==> src/rtl/bin_to_bcd_seq.sv <==
// -----------------------------------------------------------------------------
// bin_to_bcd_seq
// Iterative binary-to-BCD converter (shift-and-add-3) for on-screen numeric
// fields. A start captures the binary value, IN_W shift cycles build the BCD
// digits, and one final cycle registers the result, the leading-zero blank
// mask and the overflow flag.
//
// Parameters
//   IN_W     : width of the binary input (>= 1)
//   DIGITS   : number of BCD output digits (>= 1)
//   BLANK_LZ : 1 = generate leading-zero blank mask, 0 = mask forced to zero
//
// Ports
//   clk         in   system clock, rising edge
//   rst         in   asynchronous active-high reset
//   en          in   gates acceptance of newframe
//   newframe    in   start strobe, sampled every edge while idle
//   some_value  in   [IN_W-1:0] unsigned value captured on an accepted start
//   exit_value  out  [4*DIGITS-1:0] BCD result, digit 0 (units) in [3:0]
//   digit_blank out  [DIGITS-1:0] bit i set: digit i is a leading zero
//   overflow    out  last converted value did not fit in DIGITS digits
//   busy        out  conversion in progress
//   done        out  one-cycle pulse when the outputs update
// -----------------------------------------------------------------------------
module bin_to_bcd_seq #(
   parameter int IN_W     = 10,
   parameter int DIGITS   = 3,
   parameter int BLANK_LZ = 1
) (
   input  logic                  clk,
   input  logic                  rst,
   input  logic                  en,
   input  logic                  newframe,
   input  logic [IN_W-1:0]       some_value,
   output logic [4*DIGITS-1:0]   exit_value,
   output logic [DIGITS-1:0]     digit_blank,
   output logic                  overflow,
   output logic                  busy,
   output logic                  done
);

   localparam int BCD_W = 4 * DIGITS;
   localparam int CNT_W = $clog2(IN_W + 1);

   localparam logic [1:0] S_IDLE   = 2'd0;
   localparam logic [1:0] S_SHIFT  = 2'd1;
   localparam logic [1:0] S_FINISH = 2'd2;

   // Idle mask: every digit except the units digit is shown blank.
   localparam logic [DIGITS-1:0] BLANK_RST = (BLANK_LZ != 0) ? ~DIGITS'(1) : '0;

   logic [1:0]       state;
   logic [IN_W-1:0]  shreg;
   logic [BCD_W-1:0] scratch;
   logic [CNT_W-1:0] cnt;
   logic             sticky;

   logic [BCD_W-1:0]  adj;
   logic [BCD_W-1:0]  nines;
   logic [DIGITS-1:0] blank_next;
   logic              zero_above;

   // Add-3 correction, saturation pattern and blank mask for the current
   // scratch contents.
   // NOTE: every combinational output is given a default before the loops so
   // no path leaves a variable unassigned, which would infer a latch.
   always_comb begin
      adj        = scratch;
      nines      = '0;
      blank_next = '0;
      zero_above = 1'b1;
      for (int i = 0; i < DIGITS; i++) begin
         nines[4*i +: 4] = 4'd9;
         // Digits are corrected independently; the +3 never carries across.
         if (scratch[4*i +: 4] >= 4'd5)
            adj[4*i +: 4] = scratch[4*i +: 4] + 4'd3;
      end
      // Walk from the most significant digit down: a digit is blank when it
      // and every digit above it is zero. Units digit and overflow never blank.
      for (int i = DIGITS - 1; i >= 0; i--) begin
         zero_above = zero_above & (scratch[4*i +: 4] == 4'd0);
         if (i > 0 && BLANK_LZ != 0 && !sticky)
            blank_next[i] = zero_above;
      end
   end

   // NOTE: sequential state uses non-blocking assignments so every register
   // samples the pre-edge values, independent of statement order.
   // NOTE: all datapath registers are reset as well as the FSM, so an aborted
   // conversion cannot leak stale scratch or sticky state into the next one.
   always_ff @(posedge clk or posedge rst) begin
      if (rst) begin
         state       <= S_IDLE;
         shreg       <= '0;
         scratch     <= '0;
         cnt         <= '0;
         sticky      <= 1'b0;
         exit_value  <= '0;
         digit_blank <= BLANK_RST;
         overflow    <= 1'b0;
         busy        <= 1'b0;
         done        <= 1'b0;
      end else begin
         done <= 1'b0;
         case (state)
            S_IDLE: begin
               if (en && newframe) begin
                  shreg   <= some_value;
                  scratch <= '0;
                  sticky  <= 1'b0;
                  cnt     <= CNT_W'(IN_W);
                  busy    <= 1'b1;
                  state   <= S_SHIFT;
               end
            end
            S_SHIFT: begin
               // {scratch, shreg} shifts left after correction; the bit leaving
               // the top digit means the value no longer fits.
               scratch <= {adj[BCD_W-2:0], shreg[IN_W-1]};
               shreg   <= shreg << 1;
               sticky  <= sticky | adj[BCD_W-1];
               cnt     <= cnt - CNT_W'(1);
               if (cnt == CNT_W'(1))
                  state <= S_FINISH;
            end
            S_FINISH: begin
               overflow    <= sticky;
               exit_value  <= sticky ? nines : scratch;
               digit_blank <= blank_next;
               done        <= 1'b1;
               busy        <= 1'b0;
               state       <= S_IDLE;
            end
            default: begin
               busy  <= 1'b0;
               state <= S_IDLE;
            end
         endcase
      end
   end

endmodule

==> config.mk <==
export PLATFORM = ihp-sg13g2
export DESIGN_NAME = bin_to_bcd_seq
export DESIGN_NICKNAME = d
export VERILOG_FILES = /design/src/rtl/bin_to_bcd_seq.sv
export SDC_FILE = /design/constraint.sdc
export NUM_CORES = 1
export LEC_CHECK = 0
export ABC_CLOCK_PERIOD_IN_PS = 1500
export BUFFER_PORTS_ARGS = -buffer_cell sg13g2_buf_4
export CORE_MARGIN = 25
export CORE_UTILIZATION = 25
export CTS_CLUSTER_SIZE = 6
export DETAILED_ROUTE_END_ITERATION = 6
export PLACE_DENSITY = 0.39
export SLEW_MARGIN = 40
export SYNTH_ARGS = -nofsm -noshare
export SYNTH_HDL_FRONTEND = slang
export SYNTH_SLANG_ARGS = --single-unit
==> constraint.sdc <==
create_clock -name clk -period 1.5 [get_ports clk]
set_clock_uncertainty 0.05 [all_clocks]
set_input_delay 0.225 -clock clk [delete_from_list [all_inputs] [get_ports clk]]
set_output_delay 0.225 -clock clk [all_outputs]
set_load 0.01 [all_outputs]
==> results of run 1 <==
through the flow:
step | hold WS (ps) | utilization, % | std cells | setup slack, ps | power [uW]
detailed placement | 225 | 28.1 | 274 | 348 | 3790
CTS | 115 | 29.0 | 285 | 403 | 4310
global placement | 222 | 28.1 | 274 | 371 | 3800
floorplan | 212 | - | 234 | 214 | 3450
finish | 120 | 29.0 | 285 | 413 | 4240
global route | 107 | 29.0 | 285 | 304 | 4540
layer usage:
layer	track usage [%]	vias up	routed length, um
Metal1	-	917	-
Metal2	7.77	777	3470
Metal3	5.78	25	3700
Metal4	0	0	110
Metal5	0	-	0
state kept, by name, summed over array words and instances (netlist names):
signal       cells
overflow         1
digit_blank      2
shreg           10
sticky           1
cnt              4
busy             1
state            2
exit_value      12
scratch         12
done             1
worst max path at each step:
stage | start | endpoint | depth (start not counted) | slack [ps]
2_1_floorplan | rst | busy | 1 | 210
3_3_place_gp | newframe | scratch[8] | 7 | 370
3_5_place_dp | newframe | scratch[8] | 7 | 350
4_1_cts | state[1] | shreg[6] | 5 | 400
5_1_grt | state[1] | shreg[5] | 5 | 300
6_report | state[1] | shreg[5] | 5 | 410
cells by family after synthesis:
group           count (synthesis)
simple gates                   81
compound gates                 68
mux                             1
buf+inv                        33
other cells                     1
xor+xnor                        4
flops                          46
worst reg2reg max path, stage by stage, from the launching register on:
cell and delay [ps]:
dfrbpq_1 240, nand2b_1 280, buf_4 170, buf_1 90, a21oi_1 80, o21ai_1 60
power by group through the flow:
stage / clock (uW) / combinational, uW / sequential [uW]
3_3_place_gp: 0 / 1220 / 2580
4_1_cts: 530 / 1210 / 2570
2_1_floorplan: 0 / 922 / 2530
6_report: 504 / 1180 / 2560
3_5_place_dp: 0 / 1210 / 2590
5_1_grt: 573 / 1350 / 2610
cell type report:
class | instances | area [um2]
fill | 1060 | 11100
sequential | 46 | 2250
inverter | 20 | 109
multi-input combinational | 154 | 1420
timing repair buffer | 53 | 622
clock buffer | 9 | 131
tie | 1 | 7.26
clock inverter | 2 | 10.9
cell usage after synthesis (all sizes together):
library cell / count / area share (%)
nor4: 2 / 1.1
nand2b: 10 / 2.3
buf: 13 / 5.3
a22oi: 11 / 3.0
and2: 9 / 2.0
nand2: 29 / 5.3
nand3: 3 / 0.68
dfrbpq: 46 / 56
mux2: 1 / 0.45
nor2b: 1 / 0.32
xnor2: 4 / 1.5
a21oi: 23 / 5.3
or2: 5 / 1.1
and3: 1 / 0.32
nor2: 12 / 2.3
tielo: 1 / 0.18
inv: 20 / 2.7
a21o: 2 / 0.63
nor3: 9 / 2.0
o21ai: 32 / 7.3
==> impl_metrics.py, run 1 <==
metrics = {
    "status": {
        "outcome": "completed",
    },
    "route": {
        "drcViolationCount": 0,
        "vias_per_cell": 6.03,
        "first_iter_violations": 67,
        "wl_per_cell_um": 25.5,
        "routed_wl_um": 7270,
        "postRouteAntennaNets": 0,
        "vias": 1719,
        "dr.pass1.iters": 4,
    },
    "clock_network": {
        "cts_hold_buffers": 0,
        "clk_pin_slew_worst_paths_ps": 50,
        "cts_setup_buffers": 0,
        "htreeDepth": 3,
        "post_cts_resized": 0,
        "cts_tree": "built",
        "cts_sinks": 46,
        "clk_path_buf_depth": 2,
        "root_buffer": "buf_4",
        "clock_latency_ps": 230,
        "cts_made_buffers": 9,
    },
    "setup_path": {
        "crit_path_top_delay_cell": "nand2b_1",
        "slowest_delay_ps": 280,
        "worstReg2RegStart": "state[1]",
        "cp-start-kind": "flop",
        "crit_required_ps": 1560,
        "crit_fanout": 8,
        "worst-r2r-cell-count": 5,
        "worst_setup_path_end_kind": "flop",
        "critical_path_class": "flop to flop",
        "r2r_slack_ps": 410,
        "path_delay_family": "simple AND/OR/NAND/NOR gates",
        "regToRegEndpoint": "shreg[5]",
        "cp.arrival_ps": 1150,
        "cp_cell_sequence": "nand2b_1 > buf_4 > buf_1 > a21oi_1 > o21ai_1",
        "critical_path_buf_inv_count": 2,
    },
    "worst_hold_path": {
        "hold_path.class": "input pin to flop",
        "whs_path_depth": 3,
        "hold_start": "some_value[0]",
        "min_to": "shreg[0]",
    },
    "timing": {
        "tightest_slew_ps": 301,
        "hold_viol_final": 0,
        "drv_slew": 0,
        "fanout_violations": 0,
        "slew_headroom_pct": 88.0,
        "max_freq_mhz": 920,
        "period_minus_slack_ps": 1090,
        "rsz0062_at_grt": "false",
        "fin_crit_sh_pct": 72.4,
        "setup_tns_ps": 0,
        "setup_viol": 0,
    },
    "yosys": {
        "avgSynthCellArea_um2": 17.1,
        "synth-compound-area-share_pct": 16.2,
        "ys_seq_elements": 46,
        "netlist_instances": 234,
        "netlist-cell-type-count": 26,
        "syn_area_um2": 4000,
        "synth-simple-area-share_pct": 17.4,
        "syn-num-nets": 248,
        "synth_comb_area_leader": "simple AND/OR/NAND/NOR gates",
        "yosysSeqAreaShare_pct": 56.3,
        "synth_xor_area_share_pct": 1.45,
        "synthMuxAreaShare_pct": 0.453,
        "yosysWarningCount": 1,
    },
    "global_routing": {
        "grt_start_max_net_pins": 9,
        "grt_pass1_vias": 1807,
        "grt_pass1_wl_um": 11600,
        "grt_antenna_before_repair": 0,
        "grt_overflow": 0,
        "grt_use_total_pct": 3.34,
    },
    "cells_and_area": {
        "syn_to_final_growth_pct": 13.8,
        "diodes": 0,
        "drive_gt1_share_pct": 17.2,
        "final_common_cell": "dfrbpq_1",
        "design_area_um2": 4560,
        "final_cell_mix": "dfrbpq_1 (46), buf_4 (41), o21ai_1 (32), nand2_1 (29)",
        "finalNetCount": 299,
    },
    "power_and_ir_drop": {
        "vdd_drop_max_v": 0.00942,
        "combPwrFrac_pct": 27.9,
        "power_density_nw_per_um2": 931,
        "p_sw_uw": 1150,
        "power_leakage_uw": 0.717,
        "p_clk_share_pct": 11.9,
        "pwr-share-seq_pct": 60.3,
        "internal-power_uw": 3090,
        "switching_share_pct": 27.0,
    },
    "place": {
        "dpl-instance-area_um2": 4410,
        "gp_congestion": 0.492,
        "hpwl_um": 5420,
        "io_buffers": 30,
    },
    "floorplan": {
        "ios": 32,
        "initial_core_util_pct": 25.5,
        "tap_cells": 0,
        "coreArea_um2": 15700,
        "dieArea_um2": 31200,
        "die_h_um": 177,
        "die_w_um": 177,
        "rows": 33,
    },
    "flow_run": {
        "cap_violations": 0,
    },
}
No activity file was read; power rests on OpenSTA's default activity.
==> run 2, diff against run 1 <==
- ABC_AREA: not set -> 1
- ABC_CLOCK_PERIOD_IN_PS: 1500 -> 900
- PLACE_DENSITY: 0.39 -> 0.41
- clock period: 1.5 -> 0.9 ns (I/O delays scaled with it)
==> impl_metrics.py, run 2 <==
metrics = {
    "timing": {
        "period_minus_slack_ps": 887,
        "setup_viol": 0,
        "fanout_violations": 0,
        "tightest_slew_ps": 241,
        "slew_headroom_pct": 90.4,
        "drv_slew": 0,
        "max_freq_mhz": 1130,
        "timing.final.ws_setup_ps": 13.4,
        "hold_viol_final": 0,
        "fin_crit_sh_pct": 98.5,
        "setup_tns_ps": 0,
        "rsz0062_at_grt": "true",
    },
    "floorplan": {
        "rows": 32,
        "coreArea_um2": 14900,
        "dieArea_um2": 30100,
        "tap_cells": 0,
        "die_h_um": 173,
        "ios": 32,
        "die_w_um": 173,
        "initial_core_util_pct": 25.6,
    },
    "setup_path": {
        "cp-start-kind": "flop",
        "crit_fanout": 6,
        "r2r_slack_ps": 10,
        "worst-r2r-cell-count": 7,
        "cp.arrival_ps": 960,
        "crit_required_ps": 970,
        "worstReg2RegStart": "state[1]",
        "critical_path_class": "flop to flop",
        "regToRegEndpoint": "cnt[3]",
        "worst_setup_path_end_kind": "flop",
    },
    "clock_network": {
        "clk_path_buf_depth": 2,
        "cts_made_buffers": 9,
        "cts_tree": "built",
        "root_buffer": "buf_4",
        "clk_pin_slew_worst_paths_ps": 50,
        "htreeDepth": 3,
        "clock_latency_ps": 230,
        "cts_sinks": 46,
    },
    "status": {
        "outcome": "completed",
    },
    "power_and_ir_drop": {
        "pwr-share-seq_pct": 54.7,
        "internal-power_uw": 5700,
        "combPwrFrac_pct": 34.7,
        "p_sw_uw": 2090,
        "power_density_nw_per_um2": 1550,
        "finalPower_uw": 7790,
        "power_leakage_uw": 0.643,
        "switching_share_pct": 26.8,
        "vdd_drop_max_v": 0.0346,
        "p_clk_share_pct": 10.6,
    },
    "cells_and_area": {
        "finalNetCount": 332,
        "largest_registers": "exit_value: 12 flops, scratch: 12 flops, shreg: 10 flops",
        "syn_to_final_growth_pct": 32.4,
        "fin_util_pct": 33.9,
        "final_common_cell": "buf_4",
        "finalNonFillerCells": 318,
        "diodes": 0,
        "drive_gt1_share_pct": 31.8,
        "final_cell_mix": "buf_4 (45), nand2_1 (40), dfrbpq_1 (40), inv_1 (30), o21ai_1 (27)",
    },
    "yosys": {
        "synth_xor_area_share_pct": 0.762,
        "syn_area_um2": 3810,
        "yosys.area.top_type_share_pct": 59.1,
        "netlist_instances": 237,
        "yosysWarningCount": 1,
        "yosysTopAreaCell": "dfrbpq_1",
        "synthMuxAreaShare_pct": 0,
        "syn-num-nets": 251,
        "synth_commonest_cells": "nand2_1 (48), dfrbpq_1 (46), inv_1 (31)",
        "netlist-cell-type-count": 21,
        "ys_seq_elements": 46,
        "synth-simple-area-share_pct": 19.6,
        "avgSynthCellArea_um2": 16.1,
        "synth_comb_area_leader": "simple AND/OR/NAND/NOR gates",
        "synthFlopType": "dfrbpq_1",
        "synth-compound-area-share_pct": 12.9,
        "yosysMostFrequentCell": "nand2_1",
        "yosys-top-cells-area": "dfrbpq_1 (59%), nand2_1 (9.1%), o21ai_1 (6.4%)",
        "yosysSeqAreaShare_pct": 59.1,
    },
    "global_routing": {
        "grt_use_total_pct": 3.44,
        "grt_start_max_net_pins": 9,
        "grt_overflow": 0,
        "grt_antenna_before_repair": 0,
        "grt_pass1_wl_um": 11500,
        "grt_pass1_vias": 1850,
    },
    "route": {
        "vias_per_cell": 5.34,
        "routed_wl_um": 7250,
        "dr.pass1.iters": 4,
        "drcViolationCount": 0,
        "vias": 1698,
        "wl_per_cell_um": 22.8,
        "first_iter_violations": 38,
        "postRouteAntennaNets": 0,
    },
    "place": {
        "hpwl_um": 5550,
        "dp_cells": 301,
        "io_buffers": 30,
        "dpl_worst_slack_ps": 6.70,
        "gp_congestion": 0.470,
    },
    "worst_hold_path": {
        "hold_path.class": "input pin to flop",
        "whs_path_depth": 3,
        "hold_start": "some_value[9]",
        "min_to": "shreg[9]",
    },
    "flow_run": {
        "cap_violations": 0,
    },
}
## run 2: changes by cell type after synthesis, sizes merged, moves of 7 or more
cell and change:
and2 -9, nor2 +10, nor3 -7, nand2 +20, a21oi -8, nand3 +7
inv +14
## run 2: worst max-delay path by stage
stage               startpoint             end  slack, ps  depth (start not counted)
global placement      newframe        shreg[1]         20                          7
global route          state[1]          cnt[3]        -50                          7
CTS                   state[1]          cnt[3]        0.5                          7
finish                state[1]          cnt[3]         10                          7
floorplan             state[1]  digit_blank[1]         50                          7
detailed placement    state[1]        shreg[1]          7                          7
## run 2: logic make-up (layout without fill, tap and decap cells)
| family | Yosys count | in the layout |
|---|---|---|
| and+or+nand+nor | 94 | 94 |
| AOI/OAI and AO/OA | 52 | 52 |
| DFF | 46 | 46 |
| buffers and inverters | 42 | 123 |
| xor gates and xnor gates | 2 | 2 |
| other | 1 | 1 |
## run 2: per-layer routing
metal | track usage (%) | vias to the layer above | share of wire, % | routed length [um]
Metal2 | 7.56 | 738 | 49 | 3570
Metal1 | - | 954 | - | -
Metal3 | 6.30 | 6 | 50 | 3650
Metal4 | 0 | 0 | 0.37 | 27
Metal5 | 0 | - | 0 | 0
## run 2: cell type report
| cell class | instances | area, um2 |
|---|---|---|
| fill | 982 | 9820 |
| sequential | 46 | 2260 |
| multi-input combinational | 148 | 1360 |
| inverter | 34 | 207 |
| tie | 1 | 7.26 |
| clock inverter | 2 | 10.9 |
| timing repair buffer | 78 | 1070 |
| clock buffer | 9 | 131 |
## run 2: power groups by stage
stage                     logic [uW]  registers [uW]  clock network [uW]
after CTS                       2350            4230                 871
after detailed placement        2340            4260                   0
after global routing            3060            4330                 948
after global placement          2350            4260                   0
final                           2700            4260                 827
after floorplan                 1310            4230                   0
## run 2: timing repair
action	4_1_cts	5_1_grt
hold buffers	0	1
setup endpoints to repair	0	36
hold endpoints to repair	0	1
setup buffers	0	5
resized for setup	0	47
## run 2: critical path, cell delays in order (launching register included)
cell,delay (ps)
dfrbpq_2,190
inv_4,30
nand3_1,120
nand2_2,100
buf_8,100
nand3_1,70
o21ai_1,50
nand2_1,60
## run 2: metrics by stage
step                instance area, um2  hold slack (ps)
finish                            5040             51.9
global route                      5040             29.7
CTS                               4760             12.6
detailed placement                4620              233
global placement                  4620              231
floorplan                         3810              184
==> run 3, diff against run 2 <==
- MAX_ROUTING_LAYER: not set -> Metal4
==> impl_metrics.py, run 3 (same netlist as run 2, synthesis figures left out) <==
metrics = {
    "power_and_ir_drop": {
        "power_leakage_uw": 0.643,
        "internal-power_uw": 5730,
        "pwr-share-seq_pct": 54.5,
        "p_clk_share_pct": 10.6,
        "switching_share_pct": 26.8,
        "p_sw_uw": 2100,
        "power_density_nw_per_um2": 1550,
        "finalPower_uw": 7830,
        "combPwrFrac_pct": 35.0,
        "vdd_drop_max_v": 0.0345,
    },
    "global_routing": {
        "grt_overflow": 0,
        "grt_start_max_net_pins": 9,
        "grtUsagemetal2_pct": 7.64,
        "grt_use_total_pct": 4.78,
        "grt_antenna_before_repair": 0,
        "metal4_usage_pct": 0,
        "grt-busiest-layer": "Metal2",
        "metal3_usage_pct": 6.28,
        "grt_pass1_vias": 1857,
        "grt_pass1_wl_um": 11600,
    },
    "clock_network": {
        "cts_made_buffers": 9,
        "htreeDepth": 3,
        "root_buffer": "buf_4",
        "cts_tree": "built",
        "cts_sinks": 46,
        "clock_latency_ps": 230,
        "clk_path_buf_depth": 2,
        "clk_pin_slew_worst_paths_ps": 50,
    },
    "place": {
        "dpl_worst_slack_ps": 6.70,
        "io_buffers": 30,
        "hpwl_um": 5550,
        "gp_congestion": 0.576,
    },
    "worst_hold_path": {
        "hold_path.class": "input pin to flop",
    },
    "cells_and_area": {
        "diodes": 0,
        "final_cell_mix": "buf_4 (45), nand2_1 (40), dfrbpq_1 (40), inv_1 (30), o21ai_1 (27)",
        "finalNetCount": 332,
        "largest_registers": "exit_value: 12 flops, scratch: 12 flops, shreg: 10 flops",
        "drive_gt1_share_pct": 31.8,
        "final_common_cell": "buf_4",
        "syn_to_final_growth_pct": 32.8,
    },
    "floorplan": {
        "ios": 32,
        "dieArea_um2": 30100,
        "die_h_um": 173,
        "rows": 32,
        "initial_core_util_pct": 25.6,
        "die_w_um": 173,
        "coreArea_um2": 14900,
        "tap_cells": 0,
    },
    "route": {
        "vias_per_cell": 5.37,
        "postRouteAntennaNets": 0,
        "vias": 1709,
        "wl_per_cell_um": 23.0,
        "dr.pass1.iters": 4,
        "routed_wl_um": 7300,
        "drcViolationCount": 0,
        "first_iter_violations": 40,
    },
    "timing": {
        "fanout_violations": 0,
        "hold_viol_final": 0,
        "setup_viol": 0,
        "rsz0062_at_grt": "true",
        "fin_hold_ws_ps": 52.9,
        "drv_slew": 0,
        "fin_crit_sh_pct": 98.6,
        "slew_headroom_pct": 90.4,
        "timing.final.ws_setup_ps": 12.3,
        "period_minus_slack_ps": 888,
        "tightest_slew_ps": 242,
        "max_freq_mhz": 1130,
    },
    "setup_path": {
        "worst_setup_path_end_kind": "flop",
        "crit_fanout": 7,
        "crit_required_ps": 960,
        "critical_path_class": "flop to flop",
        "cp.arrival_ps": 950,
        "r2r_slack_ps": 10,
        "cp-start-kind": "flop",
    },
    "flow_run": {
        "cap_violations": 0,
    },
    "status": {
        "outcome": "completed",
    },
}
-- run 3: cell types whose count changed in the layout (fill, tap and decap cells not counted) --
cell,delta
buf_2,-1
buf_8,+1
-- run 3: final timing paths --
kind / cells past startpoint / start / endpoint
max: 7 / state[1] / shreg[1]
min: 3 / some_value[9] / shreg[9]
max reg2reg: 7 / state[1] / shreg[1]
min reg2reg: 2 / overflow / overflow
max in group asynchronous: 3 / rst / cnt[3]
min in group asynchronous: 2 / rst / scratch[0]
-- run 3: routing by layer --
metal	up-vias	wire length [um]
Metal2	750	3640
Metal5	-	0
Metal3	6	3640
Metal4	0	21
Metal1	953	-
-- run 3: through the flow --
stage | cell area [um2] | utilization, % | TNS, ps | instances
floorplan | 3810 | - | 0 | 237
global placement | 4620 | 31.1 | 0 | 301
detailed placement | 4620 | 31.1 | 0 | 301
CTS | 4760 | 32.0 | 0 | 312
global route | 5060 | 34.0 | -592 | 318
finish | 5060 | 34.0 | 0 | 318
-- run 3: timing repair --
| action | CTS | global route |
|---|---|---|
| hold buffers | 0 | 1 |
| resized for setup | 0 | 48 |
| setup endpoints to repair | 0 | 38 |
| setup buffers | 0 | 5 |
| endpoints found under the hold margin | 0 | 1 |
-- run 3: worst max-delay path, cell delays in order (launching register included) --
cell and delay [ps]:
dfrbpq_2 190, inv_4 30, nand3_1 120, nand2_2 100, buf_8 110, buf_8 80, nor2_2 20, a21oi_1 60
-- run 3: layout make-up --
type / instances / area (um2)
repair buffers: 78 / 1080
tie cells: 1 / 7.26
inverters: 34 / 207
clock inverters: 2 / 10.9
clock buffers: 9 / 131
multi-input cells: 148 / 1360
flip-flops and latches: 46 / 2260
fillers: 981 / 9810
-- run 3: power groups by stage --
stage	clock [uW]	sequential (uW)	combinational (uW)
after floorplan	0	4230	1310
after global placement	0	4260	2350
after detailed placement	0	4260	2340
after CTS	871	4230	2350
after global routing	952	4330	3100
final	827	4260	2740
